**src/rtl/fft8_bitrev_buffer.sv**
```systemverilog
// fft8_bitrev_buffer: collects one 2**N-sample frame in natural order and replays it in bit-reversed order.
module fft8_bitrev_buffer #(
    parameter int N  = 3,
    parameter int DW = 8
) (
    input  logic          clk,
    input  logic          rst,
    input  logic [DW-1:0] in_data,
    input  logic          in_valid,
    output logic          in_ready,
    output logic [DW-1:0] out_data,
    output logic          out_valid,
    input  logic          out_ready,
    output logic [N-1:0]  out_idx,
    output logic          out_last
);
    typedef enum logic {FILL, DRAIN} state_t;
    localparam logic [N:0] LAST = {1'b0, {N{1'b1}}};

    state_t        r_state;
    logic [N:0]    r_wr_cnt;
    logic [N:0]    r_rd_cnt;
    logic [DW-1:0] r_mem [2**N];
    logic [N-1:0]  w_wr_addr;
    logic          w_in_xfer;
    logic          w_out_xfer;

    always_comb begin
        w_wr_addr = '0;
        for (int i = 0; i < N; i++) w_wr_addr[i] = r_wr_cnt[N-1-i];
    end

    // handshakes are gated by rst so nothing is offered while reset is held
    assign in_ready   = rst && r_state == FILL;
    assign out_valid  = rst && r_state == DRAIN;
    assign out_data   = out_valid ? r_mem[r_rd_cnt[N-1:0]] : '0;
    assign out_idx    = out_valid ? r_rd_cnt[N-1:0] : '0;
    assign out_last   = out_valid && r_rd_cnt == LAST;
    assign w_in_xfer  = in_valid && in_ready;
    assign w_out_xfer = out_valid && out_ready;

    always_ff @(posedge clk or negedge rst) begin
        if (!rst) begin
            r_state  <= FILL;
            r_wr_cnt <= '0;
            r_rd_cnt <= '0;
        end else if (w_in_xfer) begin
            r_wr_cnt <= r_wr_cnt == LAST ? '0 : r_wr_cnt + 1'b1;
            if (r_wr_cnt == LAST) r_state <= DRAIN;
        end else if (w_out_xfer) begin
            r_rd_cnt <= r_rd_cnt == LAST ? '0 : r_rd_cnt + 1'b1;
            if (r_rd_cnt == LAST) r_state <= FILL;
        end
    end

    always_ff @(posedge clk) begin
        if (w_in_xfer) r_mem[w_wr_addr] <= in_data;
    end
endmodule

```
**config.mk**
```make
export PLATFORM = ihp-sg13g2
export DESIGN_NAME = fft8_bitrev_buffer
export DESIGN_NICKNAME = d
export VERILOG_FILES = /design/src/rtl/fft8_bitrev_buffer.sv
export SDC_FILE = /design/constraint.sdc
export NUM_CORES = 1
export LEC_CHECK = 0
export CAP_MARGIN = 20
export CORE_MARGIN = 20
export CORE_UTILIZATION = 63
export CTS_BUF_LIST = sg13g2_buf_4
export DETAILED_ROUTE_END_ITERATION = 10
export DONT_BUFFER_PORTS = 1
export GPL_TIMING_DRIVEN = 0
export PLACE_DENSITY = 0.9
export SLEW_MARGIN = 0
export SYNTH_ARGS = -nofsm -noshare
export SYNTH_HDL_FRONTEND = slang
export SYNTH_SLANG_ARGS = --single-unit
```
**constraint.sdc**
```tcl
create_clock -name clk -period 1.18 [get_ports clk]
set_input_delay 0.059 -clock clk [delete_from_list [all_inputs] [get_ports clk]]
set_output_delay 0.059 -clock clk [all_outputs]
set_load 0.05 [all_outputs]
```
# Word-level counts from Yosys, hierarchy flattened
# Memory sizes are Yosys's and may differ from the RTL's.
# Cells that the tools add are included.
# op_classes
add_sub_neg	2
n_eq_ne	3
muxes	10
n_bitwise	2
n_reduce_logical	9
# ops
operator	n
4-bit by 1-bit adder with 4-bit output, second input constant	2
4-bit by 3-bit == test with 1-bit output, second input constant	2
4-bit 2-to-1 mux	2
8-bit 2-to-1 mux	1
1-bit 2-to-1 mux	6
1-bit logical AND	5
2-bit nonzero test	2
3-bit 2-to-1 mux	1
3-bit AND reduction	1
2-bit by 1-bit != test with 1-bit output, second input constant	1
1-bit inverter	2
2-bit AND reduction	1
# word_totals
reg_bits	9
mem_bits_rw	64
in_bits	12
memories	1
# mem_list
memory	words	word_bits	read_ports	rd_clocked_by_memory_dff	wr	line_no	source
r_mem	8	8	1	0	1	23	logic [DW-1:0] r_mem [2**N];

# Depth between registers and ports, before layout
# Gate-level depths: netlist of run 1.
# depth
word_depth	5
mapped_depth	5
mapped_depth_nobuf	3

# Worst setup path before layout of run 1
# OpenSTA, ideal clock, no wires.
# synth_timing
path_type	register to output
startpoint	register r_rd_cnt[0]
endpoint	output out_last
arrival_time_ns	1.208
required_time_ns	1.121
slack_ns	-0.087
path_stages_with_launch	5
path_buffers	2
cell_sequence	dfrbpq_1 -> buf_1 -> buf_1 -> nand4_1 -> nor3_1
# synth_between
elab_chain_len	2
# synth_lines
item	line_no	source
start: declaration	22	logic [N:0] r_rd_cnt;
start signal: assignment	51	r_rd_cnt <= r_rd_cnt == LAST ? '0 : r_rd_cnt + 1'b1;
4-bit by 3-bit == test with 1-bit output	38	assign out_last = out_valid && r_rd_cnt == LAST;
1-bit logical AND	38	
end: declaration	15	output logic out_last
# Every way passes these cells.

# Final worst setup path of run 1
# layout_timing
startpoint	register r_rd_cnt[1]
endpoint	output out_data[4]
# layout_between
elab_chain_len	2
# layout_lines
item	line_no	source
memory read 8 x 8 bit	--	
8-bit 2-to-1 mux	36	assign out_data = out_valid ? r_mem[r_rd_cnt[N-1:0]] : '0;
end: declaration	11	output logic [DW-1:0] out_data,
# Every way passes these cells.

==> impl_results.md, run 1 <==
* Status: complete, but fails checks
* Failing checks: fanout limit, setup timing
* H-tree levels at 4
* Share of cells above drive strength 1 at 19.3%
* Die X at 140 µm
* Max clock buf depth at 2
* Relative slew slack at 80.4%
* DRC viols at 0
* Clock sink count at 73
* Synthesis-stage register bit count at 73
* Area occupied by multi-input gates at 2580 µm²
* Core Util, Final at 85.3%
* Crit Path Class: reg2out
* Commonest non-fill, non-tap cell in the layout: mux2_1
* Yosys top cell area share at 57.0%
* Post-synthesis instance area at 6270 µm²
* Leak at 168 nW
* Port bufs at 0
* Hold Path Class: in2reg
* Tapcells inserted at 0
* Commonest non-fill, non-tap cells in the layout: mux2_1 (96), dfrbpq_1 (69), tiehi (64)
* Warnings, synthesis at 1
* CP cell instances: buf_8 -> buf_16 -> buf_16 -> mux2_1 -> mux4_1 -> and2_2
* CTS Buf Count at 17
* Worst skew pair latency at 290 ps
* Worst-path clk slew at 40 ps
* Top-level I/O count at 26
* Mapped Cells at 239
* Initial antenna violation count at 0
* Mean routed wirelength per cell at 36.7 µm
* Vias in the first global route at 2482
* Fmax at 746 MHz
* Total power at 0.0100 W
* Final-report hold violation count at 0
* Initial core utilization at 66.8%
* Worst path buffer plus inverter count at 3
* GP Congestion at 0.461
* Crit path max-delay family: multiplexers
* Critical path data required time at 1120 ps
* Main flop type after synthesis: dfrbpq_1
* Startpoint Class: flop
* Largest net degree at the start of global routing at 17
* CTS tree: done
* DR iter-0 viols at 172
* Initial DRT Pass Iterations at 5
* Fin worst setup slack at -161 ps
* Area growth, synth to finish at 27.7%
* Max-fanout violation count at 1
* CORE AREA at 9390 µm²
* Final wirelength at 13700 µm
* First-pass GRT wire length at 19300 µm
* Hold_ws at 106 ps
* Final setup fails at 12
* Maximum Capacitance Violations at 0
* Final period utilization at 114%
* Die area at 19500 µm²
* CP dominant cell by count: buf_16
* RSZ-0062 raised after global routing: true
* Crit Path Max Fanout at 8
* Synth cell types at 23
* Syn avg cell area at 26.2 µm²
* Peak supply drop at 10600 µV
* Crit end category: output pin
* Slew @ Worst Pin at 491 ps
* Area leader, netlist: dfrbpq_1
* Final-report max-slew violation count at 0
* Synth area leaders: dfrbpq_1 (57%), mux2_1 (28%), mux4_1 (4.9%)
* Antenna diode count at 0
* Clock skew at 6.36 ps
* Crit-path slowest cell: dfrbpq_2
* Via Count at 2460
* Detail Route Antenna Nets at 0
* Slowest stage delay, CP at 210 ps
* Final nets at 381
* Root Driver: buf_4
* Fillers at 238
* Detailed-route vias per instance at 6.58
* Crit path DAT at 1280 ps
* Rows at 25
* Setup TNS Final at -1310 ps
* Hpwl dp at 7100 µm
* Pwr dens at 1250 nW/µm²
* GR Util All Layers at 9.41%
* Die Height at 140 µm
* Crit path time final at 1340 ps
* GRT overflow at 0
* Seq/Total Area, Yosys at 57.0%
* Flip-flop and latch area at 3580 µm²
## registers in the layout, summed over array words and instances, names as in the netlist
| signal | cells |
|---|---|
| r_wr_cnt | 4 |
| r_mem | 64 |
| r_state | 1 |
| r_rd_cnt | 4 |
## cell usage after synthesis, types with 3 or more instances
cell type  instances
nand2b_1           3
buf_2              4
xnor2_1            4
dfrbpq_1          73
o21ai_1            3
nand3_1            3
mux4_1             8
and2_1            12
buf_1              6
nor3_2             6
inv_1              5
mux2_1            96
## stage by stage
stage                     area (µm²)  instances  setup WS [ps]
after floorplan                 6740        302           80.0
after detailed placement        6810        312           -464
final                           8010        374           -161
after CTS                       7860        363           -155
after global placement          6740        302           -222
after global routing            8010        374           -224
## what timing repair did
action,4_1_cts,5_1_grt
pin swaps,11,7
setup endpoints to repair,82,60
endpoints found under the hold margin,78,0
hold buffers,10,0
gates resized for setup,58,9
setup buffers,21,10
## per-layer routing
| layer | vias to the layer above | track usage (%) | wire length, µm |
|---|---|---|---|
| Metal1 | 1136 | - | - |
| Metal2 | 1154 | 25.1 | 7320 |
| Metal3 | 159 | 13.4 | 5170 |
| Metal4 | 11 | 0.695 | 1150 |
| Metal5 | - | 0 | 71 |
## cells by family (layout without fill, tap and decap cells)
logic type	Yosys count	after routing	share of synthesized area, %
buffers and inverters	17	89	2.17
XOR/XNOR	5	5	1.16
other	1	64	0.116
AO/OA/AOI/OAI	3	3	0.434
flip-flops	73	73	57.0
multiplexers	104	104	32.6
AND/OR/NAND/NOR	36	36	6.45
## worst paths after layout
kind / slack, ps / cells after the start / startpoint / to
min reg2reg: 290 / 1 / r_wr_cnt[3] / r_wr_cnt[3]
max reg2reg: -30 / 6 / r_state / r_mem[2][0]
min: 110 / 4 / rst / r_state
max: -160 / 6 / r_rd_cnt[1] / out_data[4]
min in group asynchronous: 310 / 1 / rst / r_wr_cnt[3]
max in group asynchronous: 550 / 2 / rst / r_wr_cnt[0]
## power by group
part	total [W]	internal, W	switching, W
Sequential	0.00530	0.00486	0.000448
Clock	0.00114	0.000542	0.000594
Combinational	0.00360	0.00217	0.00143
Total	0.0100	0.00757	0.00247
## area by class of cell
| class | count | area share, % |
|---|---|---|
| Sequential cell | 73 | 44.8 |
| Multi-Input combinational cell | 148 | 32.2 |
| Timing Repair Buffer | 52 | 10.9 |
| Tie cell | 64 | 5.80 |
| Clock buffer | 17 | 3.08 |
| Buffer | 8 | 2.47 |
| Clock inverter | 7 | 0.476 |
| Inverter | 5 | 0.340 |
## tightest hold or removal path: stages
cell,delay [ps]
nand4_1,70
buf_1,90
nor3_1,40
o21ai_1,70
No activity file was read; power rests on OpenSTA's default activity.
==> inputs of run 2 (changes only) <==
==> constraint.sdc (replaced) <==
create_clock -name clk -period 1.4 [get_ports clk]
set_input_delay 0.07 -clock clk [delete_from_list [all_inputs] [get_ports clk]]
set_output_delay 0.07 -clock clk [all_outputs]
set_load 0.05 [all_outputs]
==> impl_results.md, run 2 (synthesis gave the netlist of run 1 again) <==
* Leak at 171 nW
* Via Count at 2326
* Final setup fails at 0
* Root Driver: buf_4
* Detailed-route vias per instance at 6.24
* Slew @ Worst Pin at 461 ps
* Failing checks: fanout limit
* DRC viols at 0
* Biggest regs: r_mem (64), r_rd_cnt (4), r_wr_cnt (4)
* Hold Path Class: in2reg
* First-pass GRT wire length at 16900 µm
* Metal3 wire length at 4900 µm
* Fillers at 262
* Peak supply drop at 11500 µV
* Crit path DAT at 1280 ps
* Area growth, synth to finish at 25.2%
* Vias in the first global route at 2274
* Antenna diode count at 0
* Commonest non-fill, non-tap cell in the layout: mux2_1
* Top-level I/O count at 26
* Final period utilization at 96.7%
* Initial core utilization at 66.8%
* CORE AREA at 9390 µm²
* CTS Buf Count at 17
* Area post-placement at 6800 µm²
* Critical register-to-register path startpoint: r_state
* DR WL Metal4 at 486 µm
* Crit Path Max Fanout at 6
* Clock share of power at 11.6%
* Hold_sp: rst
* CP Launch Point: r_rd_cnt[1]
* Final Cell Area at 7850 µm²
* Rows at 25
* Die X at 140 µm
* Status: complete, but fails checks
* Port bufs at 0
* Detail Route Antenna Nets at 0
* Commonest non-fill, non-tap cells in the layout: mux2_1 (96), dfrbpq_1 (70), tiehi (64)
* Pwr dens at 1050 nW/µm²
* Flip-flop and latch area at 3580 µm²
* Mean routed wirelength per cell at 33.7 µm
* Crit end category: output pin
* Combinational Power Share at 34.4%
* CTS tree: done
* Net Sw Frac at 23.8%
* Max clock buf depth at 2
* DR iter-0 viols at 200
* Final-report max-slew violation count at 0
* Startpoint Class: flop
* Metal2 wire length at 7190 µm
* Biggest register: r_mem
* Crit Path Class: reg2out
* Sequential Power Share at 54.0%
* Crit path time final at 1350 ps
* Largest net degree at the start of global routing at 17
* H-tree levels at 4
* Final wirelength at 12600 µm
* Hold_ws at 34.4 ps
* Worst-path clk slew at 50 ps
* Tapcells inserted at 0
* Die Height at 140 µm
* GRT overflow at 0
* Switching power at 0.00196 W
* Fmax at 739 MHz
* Share of cells above drive strength 1 at 18.5%
* GP Congestion at 0.479
* Final nets at 380
* Hpwl dp at 7240 µm
* Top Layer Used: Metal4
* Worst skew pair latency at 290 ps
* Critical path data required time at 1330 ps
* Die area at 19500 µm²
* P_int at 0.00629 W
* Clock sink count at 73
* GR Util All Layers at 8.19%
* Final-report hold violation count at 0
* Clock skew at 5.46 ps
* Area occupied by multi-input gates at 2570 µm²
* Maximum Capacitance Violations at 0
* Initial DRT Pass Iterations at 4
* RSZ-0062 raised after global routing: true
* Max reg flops at 64
* Relative slew slack at 81.6%
* Initial antenna violation count at 0
* Max-fanout violation count at 1
[run 2: cell type report]
type | count | share of cell area (%)
plain buffers | 10 | 2.45
clock buffers | 17 | 3.14
clock inverters | 7 | 0.485
inverters | 5 | 0.347
multi-input cells | 148 | 32.8
flip-flops and latches | 73 | 45.6
tie cells | 64 | 5.92
repair buffers | 49 | 9.27
[run 2: what timing repair did]
| action | in CTS | in global routing |
|---|---|---|
| setup endpoints to repair | 76 | 24 |
| hold endpoints to repair | 78 | 0 |
| hold buffers | 10 | 0 |
| pin swaps | 8 | 4 |
| gates resized for setup | 41 | 12 |
| setup buffers | 16 | 12 |
[run 2: worst paths after layout]
kind / slack [ps] / endpoint / depth (start not counted)
worst min-delay path: 30 / r_wr_cnt[0] / 3
min in group asynchronous: 310 / r_wr_cnt[3] / 1
worst min register to register: 280 / r_wr_cnt[3] / 1
max in group asynchronous: 750 / r_rd_cnt[0] / 2
worst max-delay path: 50 / out_data[4] / 7
worst max register to register: 50 / r_mem[2][5] / 6
[run 2: critical path: stages, from the launching register on]
cell and delay, ps:
dfrbpq_2 200, buf_8 90, buf_16 70, buf_16 70
buf_2 80, mux2_1 150, mux4_1 180, and2_2 160
[run 2: power by group through the flow]
stage	combinational [W]	clock (W)	sequential (W)
floorplan	0.00184	0	0.00432
global placement	0.00208	0	0.00440
detailed placement	0.00218	0	0.00444
CTS	0.00245	0.000945	0.00445
global route	0.00298	0.00103	0.00451
finish	0.00284	0.000958	0.00446
[run 2: stage by stage]
stage / setup WS, ps / cells / TNS (ps) / util (%) / total power, W
after floorplan: 122 / 302 / 0 / - / 0.00616
after global placement: -139 / 302 / -139 / 71.7 / 0.00648
after detailed placement: -379 / 312 / -7890 / 72.4 / 0.00662
after CTS: 3.15 / 360 / 0 / 81.0 / 0.00785
after global routing: -23.8 / 373 / -67.6 / 83.6 / 0.00852
final: 46.0 / 373 / 0 / 83.6 / 0.00825
[run 2: layer usage]
| layer | GRT usage, % | vias up |
|---|---|---|
| Metal1 | - | 1133 |
| Metal2 | 21.9 | 1119 |
| Metal3 | 11.9 | 74 |
| Metal4 | 0.360 | 0 |
| Metal5 | 0 | - |
